`src/rtl/loader_pkg.sv`:
```
`default_nettype none
// ============================================================================
// Module      : loader_pkg
// Description : Shared types and constants for the cpu program loader.
// Revision    : 1.0 - initial release
// ============================================================================
package loader_pkg;

    localparam logic [7:0] HDR_BYTE  = 8'hA5;
    localparam int         MEM_DEPTH = 32;
    localparam int         MAX_LEN   = 32;
    localparam int         CNT_W     = $clog2(MAX_LEN + 1);

    typedef enum logic [2:0] {
        IDLE = 3'd0,
        CNT  = 3'd1,
        ADR  = 3'd2,
        DAT  = 3'd3,
        CHK  = 3'd4,
        RUN  = 3'd5,
        ERR  = 3'd6
    } ldr_state_e;

    // Instruction opcodes of the cpu fed by this loader (upper 3 bits of a byte).
    typedef enum logic [2:0] {
        HLT = 3'd0,
        SKZ = 3'd1,
        ADD = 3'd2,
        AND = 3'd3,
        XOR = 3'd4,
        LDA = 3'd5,
        STO = 3'd6,
        JMP = 3'd7
    } opcode_e;

    function automatic logic is_busy(input ldr_state_e s);
        return (s == CNT) || (s == ADR) || (s == DAT) || (s == CHK);
    endfunction

endpackage
`default_nettype wire

```
`src/rtl/cpu_prog_loader.sv`:
```
`default_nettype none
// ============================================================================
// Module      : cpu_prog_loader
// Description : Framed byte-stream boot loader writing the cpu memory load
//               port and gating cpu reset on a good XOR checksum.
// Revision    : 1.0 - initial release
// ============================================================================
module cpu_prog_loader
    import loader_pkg::*;
#(
    parameter int                ADDR_W = 5,
    parameter int                DATA_W = 8,
    parameter logic [DATA_W-1:0] HDR    = HDR_BYTE
) (
    input  logic              clk,
    input  logic              rst_,
    input  logic              in_valid,
    input  logic [DATA_W-1:0] in_data,
    output logic              in_ready,
    output logic [ADDR_W-1:0] mem_addr,
    output logic [DATA_W-1:0] mem_data,
    output logic              mem_wr,
    output logic              cpu_rst_,
    input  logic              halt,
    output logic              busy,
    output logic              load_ok,
    output logic              load_err,
    output logic              run_done
);

    ldr_state_e        r_state;
    logic [CNT_W-1:0]  r_cnt;
    logic [ADDR_W-1:0] r_addr;
    logic [DATA_W-1:0] r_acc;

    ldr_state_e        w_nxt_state;
    logic [CNT_W-1:0]  w_nxt_cnt;
    logic [ADDR_W-1:0] w_nxt_addr;
    logic [DATA_W-1:0] w_nxt_acc;
    logic [ADDR_W-1:0] w_nxt_mem_addr;
    logic [DATA_W-1:0] w_nxt_mem_data;
    logic              w_nxt_mem_wr;
    logic              w_nxt_cpu_rst_;
    logic              w_nxt_load_ok;
    logic              w_nxt_load_err;
    logic              w_nxt_run_done;
    logic              w_accept;
    logic              w_restart;

    assign in_ready  = 1'b1;
    assign w_accept  = in_valid;
    // HDR only resynchronises outside a frame; inside a frame it is plain data.
    assign w_restart = w_accept && (in_data == HDR) &&
                       ((r_state == IDLE) || (r_state == RUN) || (r_state == ERR));

    always_comb begin
        w_nxt_state    = r_state;
        w_nxt_cnt      = r_cnt;
        w_nxt_addr     = r_addr;
        w_nxt_acc      = r_acc;
        w_nxt_mem_addr = mem_addr;
        w_nxt_mem_data = mem_data;
        w_nxt_mem_wr   = 1'b0;
        w_nxt_cpu_rst_ = cpu_rst_;
        w_nxt_load_ok  = 1'b0;
        w_nxt_load_err = load_err;
        w_nxt_run_done = run_done;

        if (w_restart) begin
            w_nxt_state    = CNT;
            w_nxt_cpu_rst_ = 1'b0;
            w_nxt_load_err = 1'b0;
            w_nxt_run_done = 1'b0;
        end else begin
            case (r_state)
                IDLE: ;
                CNT: if (w_accept) begin
                    if ((in_data == '0) || (in_data > DATA_W'(MAX_LEN))) begin
                        w_nxt_state    = ERR;
                        w_nxt_load_err = 1'b1;
                    end else begin
                        w_nxt_cnt   = CNT_W'(in_data);
                        w_nxt_state = ADR;
                    end
                end
                ADR: if (w_accept) begin
                    w_nxt_addr  = in_data[ADDR_W-1:0];
                    w_nxt_acc   = '0;
                    w_nxt_state = DAT;
                end
                DAT: if (w_accept) begin
                    w_nxt_mem_wr   = 1'b1;
                    w_nxt_mem_addr = r_addr;
                    w_nxt_mem_data = in_data;
                    w_nxt_addr     = r_addr + 1'b1;
                    w_nxt_acc      = r_acc ^ in_data;
                    w_nxt_cnt      = r_cnt - 1'b1;
                    if (r_cnt == CNT_W'(1))
                        w_nxt_state = CHK;
                end
                CHK: if (w_accept) begin
                    if (in_data == r_acc) begin
                        w_nxt_state    = RUN;
                        w_nxt_load_ok  = 1'b1;
                        w_nxt_cpu_rst_ = 1'b1;
                    end else begin
                        w_nxt_state    = ERR;
                        w_nxt_load_err = 1'b1;
                    end
                end
                RUN: if (halt) w_nxt_run_done = 1'b1;
                ERR: ;
                default: w_nxt_state = IDLE;
            endcase
        end
    end

    always_ff @(posedge clk) begin
        if (!rst_) begin
            r_state  <= IDLE;
            r_cnt    <= '0;
            r_addr   <= '0;
            r_acc    <= '0;
            mem_addr <= '0;
            mem_data <= '0;
            mem_wr   <= 1'b0;
            cpu_rst_ <= 1'b0;
            busy     <= 1'b0;
            load_ok  <= 1'b0;
            load_err <= 1'b0;
            run_done <= 1'b0;
        end else begin
            r_state  <= w_nxt_state;
            r_cnt    <= w_nxt_cnt;
            r_addr   <= w_nxt_addr;
            r_acc    <= w_nxt_acc;
            mem_addr <= w_nxt_mem_addr;
            mem_data <= w_nxt_mem_data;
            mem_wr   <= w_nxt_mem_wr;
            cpu_rst_ <= w_nxt_cpu_rst_;
            busy     <= is_busy(w_nxt_state);
            load_ok  <= w_nxt_load_ok;
            load_err <= w_nxt_load_err;
            run_done <= w_nxt_run_done;
        end
    end

endmodule
`default_nettype wire

```
`config.mk`:
```
export PLATFORM = ihp-sg13g2
export DESIGN_NAME = cpu_prog_loader
export DESIGN_NICKNAME = d
export VERILOG_FILES = /design/src/rtl/loader_pkg.sv /design/src/rtl/cpu_prog_loader.sv
export SDC_FILE = /design/constraint.sdc
export NUM_CORES = 1
export LEC_CHECK = 0
export BUFFER_PORTS_ARGS = -buffer_cell sg13g2_buf_2
export CAP_MARGIN = 20
export CORE_MARGIN = 30
export CORE_UTILIZATION = 37
export CTS_BUF_LIST = sg13g2_buf_4 sg13g2_buf_8 sg13g2_buf_16
export CTS_CLUSTER_DIAMETER = 40
export CTS_CLUSTER_SIZE = 6
export DETAILED_ROUTE_END_ITERATION = 8
export SLEW_MARGIN = 20
export SYNTH_ARGS = -nofsm -noshare
export SYNTH_HDL_FRONTEND = slang
export SYNTH_SLANG_ARGS = --single-unit
```
`constraint.sdc`:
```
create_clock -name clk -period 1.2 [get_ports clk]
set_input_delay 0.06 -clock clk [delete_from_list [all_inputs] [get_ports clk]]
set_output_delay 0.06 -clock clk [all_outputs]
set_load 0.02 [all_outputs]
```
==> key figures, run 1 <==
Floorplan
  – Core area: 11380 µm²
  – Die footprint: ~28000 µm²
  – I/O pin count: 32
  – FP Rows: 28
  – Starting Density: 0.3807
  – Tap Count: 0
  – Die outline height: 168.2 µm
  – Die Wd: 168.2 µm

Timing
  – Fin crit share: 0.9186
  – Final Setup Violations: 0
  – Unrepaired setup endpoints after global routing: no
  – Worst Hold Slack: around 0.01 ns
  – Clock skew: 0.004918 ns
  – Measured slew at the worst slew-check pin: 0.2412 ns
  – Max-Slew Margin vs Limit: 0.9038
  – Period minus WS final: around 1.1 ns
  – Max-fanout violation count: 0
  – Max frequency: 907.2 MHz
  – Max-slew violations: 0
  – Hold Violations, Final: 0
  – Fin Setup TNS: 0 ns

Power
  – Static Leak: 399.6 nW
  – Power Dens Cells: 494.2 nW/µm²
  – Max VDD drop: roughly 4.5 mV

Clock tree
  – H-tree depth: 3
  – Post-CTS Setup Bufs: 0
  – Clock transition at path regs: 0.05 ns
  – Cts bufs inserted: 9
  – Hold_buf cts: 0
  – Clock tree buffer depth: 2
  – CTS Root Cell: buf_4
  – Sink Count: 41
  – CTS tree: done
  – Worst-Skew Late Latency: around 0.24 ns

Flow run
  – Maxcap violations: 0

Worst hold path
  – Min-delay src: halt
  – HP Class: primary input to flop
  – Hold path depth: 3

Drt
  – Via/cell ratio: approximately 5.5
  – DR vias: about 2200
  – DRC: 0
  – Antenna-violating nets left: 0
  – Wire per inst: 21.35 µm
  – First-pass iteration count of the detailed router: 4
  – DR iter-0 viols: approximately 100
  – Routed wire length: between 8000 and 9000 µm

Worst setup path
  – CP Capture Type: flop
  – Worst EP required: 1.32 ns
  – Worst R2R Setup Slack: 0.1 ns
  – Worst path buffer plus inverter count: 0
  – Slowest stage cell, crit path: dfrbpq_1
  – Worst reg2reg path startpoint: r_cnt[0]
  – Setup crit start: r_cnt[0]
  – End of the critical path: busy
  – Worst r2r path cells: 5
  – CP top delay family: simple AND/OR/NAND/NOR gates
  – Critical path class: flop to flop
  – Critical path depth: 5
  – Critical path cell sequence: nor2b_1 -> and4_1 -> a21oi_1 -> a221oi_1 -> nor3_1
  – Critical Path Source Type: flop
  – Slowest cell delay on critical path: 0.24 ns
  – CP max FO: 6
  – Worst r2r dst: busy
  – Crit path arrival time: 1.22 ns

Logic synthesis
  – Syn Inst Count: 283
  – Sequential cell area fraction in the yosys report: 0.4636
  – Syn avg cell area: 15.31 µm²
  – YS warnings: 1
  – Area leader, netlist: dfrbpq_1
  – Most common cell in the netlist: dfrbpq_1
  – Synth Flop Type: dfrbpq_1
  – #FFs+latches synth: 41
  – Synth Cell Area: 4333 µm²
  – Ranking of synthesized cells by area: dfrbpq_1 (46%), o21ai_1 (7.5%), a21oi_1 (6.3%)
  – Synth unique cells: 35
  – Top cell type's share of synthesized area: 0.4636
  – Synth cell count leaders: dfrbpq_1 (41), o21ai_1 (36), a21oi_1 (30)

Layout
  – Layout cell share with drive strength beyond 1: 0.1560
  – P&R area growth vs syn: 20.48%
  – Fill count: 709
  – Final instance area: 5220 µm²
  – Final net count: 398
  – Antenna fix cells: 0

Global route
  – GRT Residual Overflow: 0
  – Largest net degree at the start of global routing: 9
  – Vias in the first global route: 2205
  – Antenna violations before repair: 0
  – First-pass GRT wire length: 13710 µm
  – Total global-route track usage: 0.04225

Place
  – Dpl cell area: 5020 µm²
  – IO Port Bufs: 30
  – GP Congestion: 0.4927
  – Final HPWL DP: 6638 µm

Status
  – Status: complete, no violations
==> power by group <==
group | switching, mW | internal [mW] | total [mW]
clock network | 0.337 | 0.293 | 0.631
logic | 0.0730 | 0.0326 | 0.106
registers | 0.000377 | 1.84 | 1.84
==> layout by cell type (no fill, tap or decap), types with 2 or more instances in the layout <==
cell type | Yosys | routed
dfrbpq_1 | 41 | 38
a21o_1 | 4 | 4
dfrbpq_2 | 0 | 3
a22oi_1 | 4 | 4
nor3_2 | 2 | 3
and4_2 | 2 | 2
xnor2_1 | 8 | 8
buf_1 | 4 | 31
buf_4 | 1 | 9
o21ai_1 | 36 | 36
or3_1 | 2 | 2
buf_2 | 8 | 34
nor2_1 | 24 | 24
nand3b_1 | 2 | 2
nand2b_1 | 25 | 25
and2_1 | 8 | 8
nand4_1 | 8 | 8
and4_1 | 3 | 3
nor2_2 | 3 | 3
nor4_2 | 1 | 2
buf_8 | 3 | 2
nor3_1 | 5 | 4
nor2b_1 | 7 | 7
a221oi_1 | 4 | 4
inv_1 | 12 | 19
nand2_1 | 24 | 23
and3_1 | 4 | 4
a21oi_1 | 30 | 30
tiehi | 1 | 42
==> through the flow <==
stage,power [mW],worst slack (ns),utilization,std cells
5_1_grt,2.672,0.009014,0.4587,391
4_1_cts,2.602,0.05310,0.4560,391
3_3_place_gp,1.971,0.06635,0.4412,375
3_5_place_dp,1.973,0.06155,0.4412,375
6_report,2.580,0.09768,0.4587,391
2_1_floorplan,1.931,0.2501,-,324
==> state kept, by name, summed over array words and instances, names as in the netlist <==
name,cells
busy,1
cpu_rst_,1
load_err,1
load_ok,1
mem_addr,5
mem_data,8
mem_wr,1
r_acc,8
r_addr,5
r_cnt,6
r_state,3
run_done,1
==> cell type report <==
class,count,area [µm²],share of cell area
multi-input cells,213,2087,0.3997
flip-flops and latches,41,2014,0.3858
repair buffers,67,580.6,0.1112
tie cells,42,304.8,0.05839
clock buffers,9,130.6,0.02503
inverters,12,65.32,0.01251
clock inverters,7,38.10,0.007299
==> worst min-delay path by stage <==
stage | end | slack (ns)
after floorplan | r_addr[0] | 0.15
after global placement | run_done | 0.26
after detailed placement | run_done | 0.26
after CTS | run_done | 0.003
after global routing | run_done | 0.009
final | run_done | 0.01
==> worst min-delay path, stage by stage <==
cell,delay [ns]
buf_2,0.06
nand4_1,0.04
a21oi_1,0.05
==> kinds of logic (layout without fill, tap and decap cells) <==
kind of cell,after synthesis,count (layout),share of synthesized area
and+or+nand+nor,125,125,0.2689
AOI/OAI and AO/OA,78,78,0.1733
DFF,41,41,0.4636
buffers and inverters,28,95,0.05821
xor gates and xnor gates,9,9,0.03015
other,1,42,0.001675
muxes,1,1,0.004188
==> per-layer routing <==
metal   GRT usage  vias to the layer above  routed length (µm)
Metal1          -                     1183                   -
Metal2     0.1119                      928                4595
Metal3    0.06267                       46                3543
Metal4          0                        0                 210
Metal5          0                        -                   0
==> timing repair <==
| item | CTS | global route |
|---|---|---|
| hold endpoints to repair | 0 | 0 |
| endpoints found under the setup margin | 0 | 21 |
| gates resized for setup | 0 | 8 |
(Power assumes the default switching activity.)
==> inputs of run 2 (changes only) <==
- CORE_ASPECT_RATIO: default -> 1.25
- SETUP_SLACK_MARGIN: default -> 0.15
- TNS_END_PERCENT: default -> 30
==> run 2 against run 1 <==
  * Utilization is 1.9 points higher
  * Flip-flop and latch count stayed put
  * Final cell count is 5.6% higher
  * Largest cell class unchanged
  * Via count rose by 5.5%
  * First-iteration DRC count is 25% higher
==> key figures, run 2 (synthesis gave the netlist of run 1 again) <==
Status
  – Status: complete, no violations

Clock tree
  – CTS Root Cell: buf_4
  – Cts bufs inserted: 9
  – Sink Count: 41
  – H-tree depth: 3
  – Clock tree buffer depth: 2
  – Clock transition at path regs: about 0.050 ns
  – Worst-Skew Late Latency: between 0.2 and 0.25 ns
  – CTS tree: done

Timing
  – Period minus WS final: 1.060 ns
  – Hold Violations, Final: 0
  – PnR worst setup slack: 0.1397 ns
  – Fin Setup TNS: 0 ns
  – Fin crit share: 0.8836
  – Max-slew violations: 0
  – Max-Slew Margin vs Limit: 0.9000
  – Unrepaired setup endpoints after global routing: yes
  – Worst Hold Slack: 0.04912 ns
  – Max-fanout violation count: 0
  – Final Setup Violations: 0
  – Clock skew: approximately 0.0093 ns
  – Max frequency: 943.1 MHz
  – Measured slew at the worst slew-check pin: between 0.2 and 0.3 ns

Worst setup path
  – Crit path arrival time: 1.17 ns
  – CP Capture Type: flop
  – Worst r2r path cells: 6
  – Worst EP required: 1.31 ns
  – Worst r2r dst: r_cnt[5]
  – Critical path class: flop to flop
  – Critical Path Source Type: flop
  – Worst reg2reg path startpoint: r_state[1]
  – Worst R2R Setup Slack: 0.14 ns
  – CP max FO: 8

Power
  – Power Dens Cells: 478.1 nW/µm²
  – Fraction of power spent switching nets: 0.1590
  – Psw: 410.8 µW
  – Static Leak: 385.7 nW
  – Clock power frac: 0.243
  – Design Power: ~2.6 mW
  – Seq pwr share: 0.713
  – Internal power: 2.173 mW
  – Logic pwr share: 0.044
  – Max VDD drop: 5.477 mV

Drt
  – Via/cell ratio: 5.511
  – DRC: 0
  – Antenna-violating nets left: 0
  – DR iter-0 viols: 129
  – Routed wire length: 9062 µm
  – DR vias: 2276
  – First-pass iteration count of the detailed router: 4
  – Wire per inst: 21.94 µm

Layout
  – Layout cell share with drive strength beyond 1: 0.1622
  – Commonest non-fill, non-tap cell in the layout: buf_1
  – Antenna fix cells: 0
  – Final net count: 420
  – Largest regs: mem_data: 8 flops, r_acc: 8 flops, r_cnt: 6 flops
  – P&R area growth vs syn: 24.75%
  – Commonest cells after routing, fill and taps aside: buf_1 (47), tiehi (42), dfrbpq_1 (38), buf_2 (37), o21ai_1 (36)
  – Final instance area: about 5400 µm²

Place
  – GP Congestion: about 0.50
  – Dpl ws: 0.03966 ns
  – IO Port Bufs: 30
  – Final HPWL DP: around 7100 µm
  – Dpl cell area: 5008 µm²

Flow run
  – Maxcap violations: 0

Worst hold path
  – HP Class: primary input to flop
  – Hold path depth: 2
  – Hold-critical path endpoint: r_addr[0]
  – Min-delay src: rst_

Floorplan
  – Die Wd: 156.8 µm
  – Die outline height: 181.0 µm
  – FP Rows: 31
  – Starting Density: 0.3832
  – Die footprint: 28380 µm²
  – Core area: 11310 µm²
  – Tap Count: 0
  – I/O pin count: 32

Global route
  – Antenna violations before repair: 0
  – Total global-route track usage: 0.04416
  – Vias in the first global route: 2247
  – GRT Residual Overflow: 0
  – First-pass GRT wire length: 14050 µm
  – Largest net degree at the start of global routing: 9
[run 2: cell type report]
cell class	instances	area, µm²
multi-input combinational	213	2083
clock inverter	7	38.10
timing repair buffer	89	769.3
inverter	12	65.32
clock buffer	9	130.6
fill	703	5900
sequential	41	2014
tie	42	304.8
[run 2: worst max path at each step]
stage,start,endpoint,slack [ns],cells past startpoint
CTS,r_state[1],r_cnt[5],0.13,6
global placement,r_state[0],mem_addr[3],0.06,5
floorplan,r_state[1],busy,0.25,6
finish,r_state[1],r_cnt[5],0.14,6
detailed placement,r_state[2],r_acc[2],0.04,6
global route,r_state[1],r_cnt[5],0.04,6
[run 2: critical path: stages, from the launching register on]
cell and delay (ns):
dfrbpq_2 0.21, nor4_2 0.10, a22oi_1 0.10, o21ai_1 0.19
buf_4 0.17, o21ai_1 0.08, a21oi_1 0.07
[run 2: power by group through the flow]
stage / Clock, mW / Combinational [mW] / Sequential, mW
2_1_floorplan: 0 / 0.0634 / 1.87
3_3_place_gp: 0 / 0.107 / 1.87
3_5_place_dp: 0 / 0.108 / 1.87
4_1_cts: 0.656 / 0.112 / 1.84
5_1_grt: 0.710 / 0.128 / 1.84
6_report: 0.628 / 0.113 / 1.84
[run 2: repair_timing]
action	4_1_cts	5_1_grt
endpoints found under the setup margin	36	30
endpoints found under the hold margin	1	0
resized for setup	9	4
setup buffers	12	8
pin swaps	4	11
hold buffers	1	0
[run 2: metal layers]
layer,GRT usage,vias to the layer above,wire length (µm)
Metal1,-,1222,-
Metal2,0.1144,986,4891
Metal3,0.06635,68,3703
Metal4,0.0004676,0,467
Metal5,0,-,0
[run 2: metrics by stage]
step | utilization | cells
after detailed placement | 0.4429 | 376
after global placement | 0.4429 | 376
after global routing | 0.4781 | 413
final | 0.4781 | 413
after CTS | 0.4709 | 405
after floorplan | - | 324
==> inputs of run 3 (changes only) <==
- ABC_AREA: default -> 1
==> run 3 against run 2 <==
  * Clock skew down 0.0052 ns
  * Highest routed layer unchanged
  * Sequential power about the same
  * Sequential share of layout area is 1.5 points higher
  * Largest cell class is now registers
  * Area after synthesis down 6.4%
  * Utilization is 1.4 points higher
  * Wire length down 7.2%
==> key figures, run 3 <==
Status
  – Status: complete, no violations

Logic synthesis
  – Most common cell in the netlist: dfrbpq_1
  – Sequential cell area fraction in the yosys report: 0.4953
  – Synth Flop Type: dfrbpq_1
  – Top cell type's share of synthesized area: 0.4953
  – YS warnings: 1
  – Synth Cell Area: 4055 µm²
  – Area leader, netlist: dfrbpq_1
  – Syn Inst Count: 279
  – Ranking of synthesized cells by area: dfrbpq_1 (50%), a21oi_1 (7.8%), o21ai_1 (7.2%)
  – Synth cell count leaders: dfrbpq_1 (41), a21oi_1 (35), nand2_1 (34), nor2_1 (34), o21ai_1 (32)
  – Synth unique cells: 24
  – Syn avg cell area: 14.53 µm²
  – #FFs+latches synth: 41

Timing
  – Max-Slew Margin vs Limit: 0.9304
  – Unrepaired setup endpoints after global routing: yes
  – Fin crit share: 0.8760
  – Final Setup Violations: 0
  – Measured slew at the worst slew-check pin: about 0.17 ns
  – PnR worst setup slack: 0.1488 ns
  – Hold Violations, Final: 0
  – Period minus WS final: around 1.1 ns
  – Worst Hold Slack: 0.03315 ns
  – Max-fanout violation count: 0
  – Fin Setup TNS: 0 ns
  – Max-slew violations: 0
  – Clock skew: 0.004077 ns
  – Max frequency: ~950 MHz

Power
  – Power Dens Cells: 492.6 nW/µm²
  – Static Leak: between 300 and 400 nW
  – Max VDD drop: between 3 and 4 mV

Worst setup path
  – Worst r2r dst: busy
  – Worst reg2reg path startpoint: r_acc[5]
  – Setup crit start: r_acc[5]
  – CP max FO: 4
  – Critical Path Source Type: flop
  – Crit path arrival time: 1.17 ns
  – Worst R2R Setup Slack: around 0.15 ns
  – Critical path class: flop to flop
  – CP Capture Type: flop
  – Worst r2r path cells: 9
  – Worst EP required: 1.32 ns

Worst hold path
  – HP Class: primary input to flop
  – Min-delay src: in_data[7]
  – Hold-critical path endpoint: mem_data[7]
  – Hold path depth: 3

Drt
  – Via/cell ratio: 5.316
  – Metal2 WL: 4876 µm
  – Routed wire length: 8406 µm
  – Antenna-violating nets left: 0
  – Wire per inst: 21.07 µm
  – First-pass iteration count of the detailed router: 4
  – DRC: 0
  – DR vias: 2121
  – Metal4 routed WL: about 350 µm
  – Metal3 Routed Length: 3174 µm
  – DR iter-0 viols: approximately 110

Floorplan
  – Starting Density: 0.3840
  – Die footprint: 27200 µm²
  – I/O pin count: 32
  – Die Wd: 153.6 µm
  – Core area: 10560 µm²
  – FP Rows: 30
  – Tap Count: 0
  – Die outline height: 177.0 µm

Place
  – Final HPWL DP: 6397 µm
  – Dpl ws: 0.05135 ns
  – IO Port Bufs: 30
  – GP Congestion: 0.4860

Global route
  – Antenna violations before repair: 0
  – First-pass GRT wire length: 12610 µm
  – Total global-route track usage: 0.04186
  – Vias in the first global route: 1985
  – Largest net degree at the start of global routing: 9
  – GRT Residual Overflow: 0

Layout
  – Commonest non-fill, non-tap cell in the layout: tiehi
  – Final net count: 406
  – Layout cell share with drive strength beyond 1: 0.2281
  – Commonest cells after routing, fill and taps aside: tiehi (42), dfrbpq_1 (37), buf_2 (36), inv_1 (34)
  – Fill count: 646
  – Register area: 2016 µm²
  – Antenna fix cells: 0
  – P&R area growth vs syn: 28.14%
  – Multi-input logic area: about 1800 µm²
  – Largest regs: mem_data: 8 flops, r_acc: 8 flops, r_cnt: 6 flops

Clock tree
  – H-tree depth: 3
  – CTS tree: done
  – Clock transition at path regs: ~0.04 ns
  – Sink Count: between 40 and 50
  – Clock tree buffer depth: 2
  – Cts bufs inserted: 9
  – CTS Root Cell: buf_4
  – Worst-Skew Late Latency: 0.23 ns

Flow run
  – Maxcap violations: 0
==> run 3: through the flow <==
step | power, mW | area [µm²] | util | std cells
final | 2.560 | 5196 | 0.4921 | 399
after global routing | 2.662 | 5196 | 0.4921 | 399
after CTS | 2.583 | 4955 | 0.4692 | 381
after detailed placement | 1.961 | 4714 | 0.4464 | 361
after global placement | 1.961 | 4714 | 0.4464 | 361
after floorplan | 1.922 | 4353 | - | 320
==> run 3: what timing repair did <==
item | CTS | global route
setup buffers | 4 | 17
hold endpoints to repair | 0 | 1
hold buffers | 0 | 1
resized for setup | 12 | 18
endpoints found under the setup margin | 27 | 32
pin swaps | 4 | 13
==> run 3: power by group <==
group          internal, mW  switching (mW)  total [mW]
logic                0.0306          0.0727       0.103
clock network         0.293           0.319       0.612
registers              1.84        0.000338        1.84
total                  2.17           0.392        2.56
==> run 3: how the worst max path moves through the flow <==
stage / endpoint / depth (start not counted) / slack, ns
floorplan: busy / 12 / 0.19
global placement: r_cnt[3] / 7 / 0.07
detailed placement: r_cnt[3] / 7 / 0.05
CTS: r_acc[6] / 6 / 0.15
global route: busy / 10 / 0.06
finish: busy / 9 / 0.15
==> run 3: final cells by class <==
class | instances | area share
sequential | 41 | 0.3879
multi-input combinational | 192 | 0.3464
timing repair buffer | 72 | 0.1316
tie | 42 | 0.05866
inverter | 36 | 0.04295
clock buffer | 9 | 0.02514
clock inverter | 7 | 0.007332
==> run 3: routing by layer <==
metal / vias to the layer above / share of wire / global-route usage
Metal1: 1142 / - / -
Metal2: 926 / 0.58 / 0.1191
Metal3: 53 / 0.38 / 0.05518
Metal4: 0 / 0.042 / 0.001173
Metal5: - / 0 / 0
==> run 3: cell families (layout without fill, tap and decap cells) <==
| family | after synthesis | after routing | synth area share |
|---|---|---|---|
| xor+xnor | 11 | 11 | 0.03937 |
| other cells | 1 | 42 | 0.001790 |
| buf+inv | 45 | 124 | 0.07651 |
| flops | 41 | 41 | 0.4953 |
| simple gates | 111 | 111 | 0.2264 |
| compound gates | 70 | 70 | 0.1606 |
==> run 3: worst max-delay path: stages, from the launching register on <==
cell	delay, ns
dfrbpq_1	0.20
xnor2_1	0.12
nand2_1	0.09
nor2_2	0.11
nand2_2	0.10
nor2b_1	0.09
nor2_2	0.06
nand2_1	0.04
nand2_1	0.05
nor2b_1	0.07
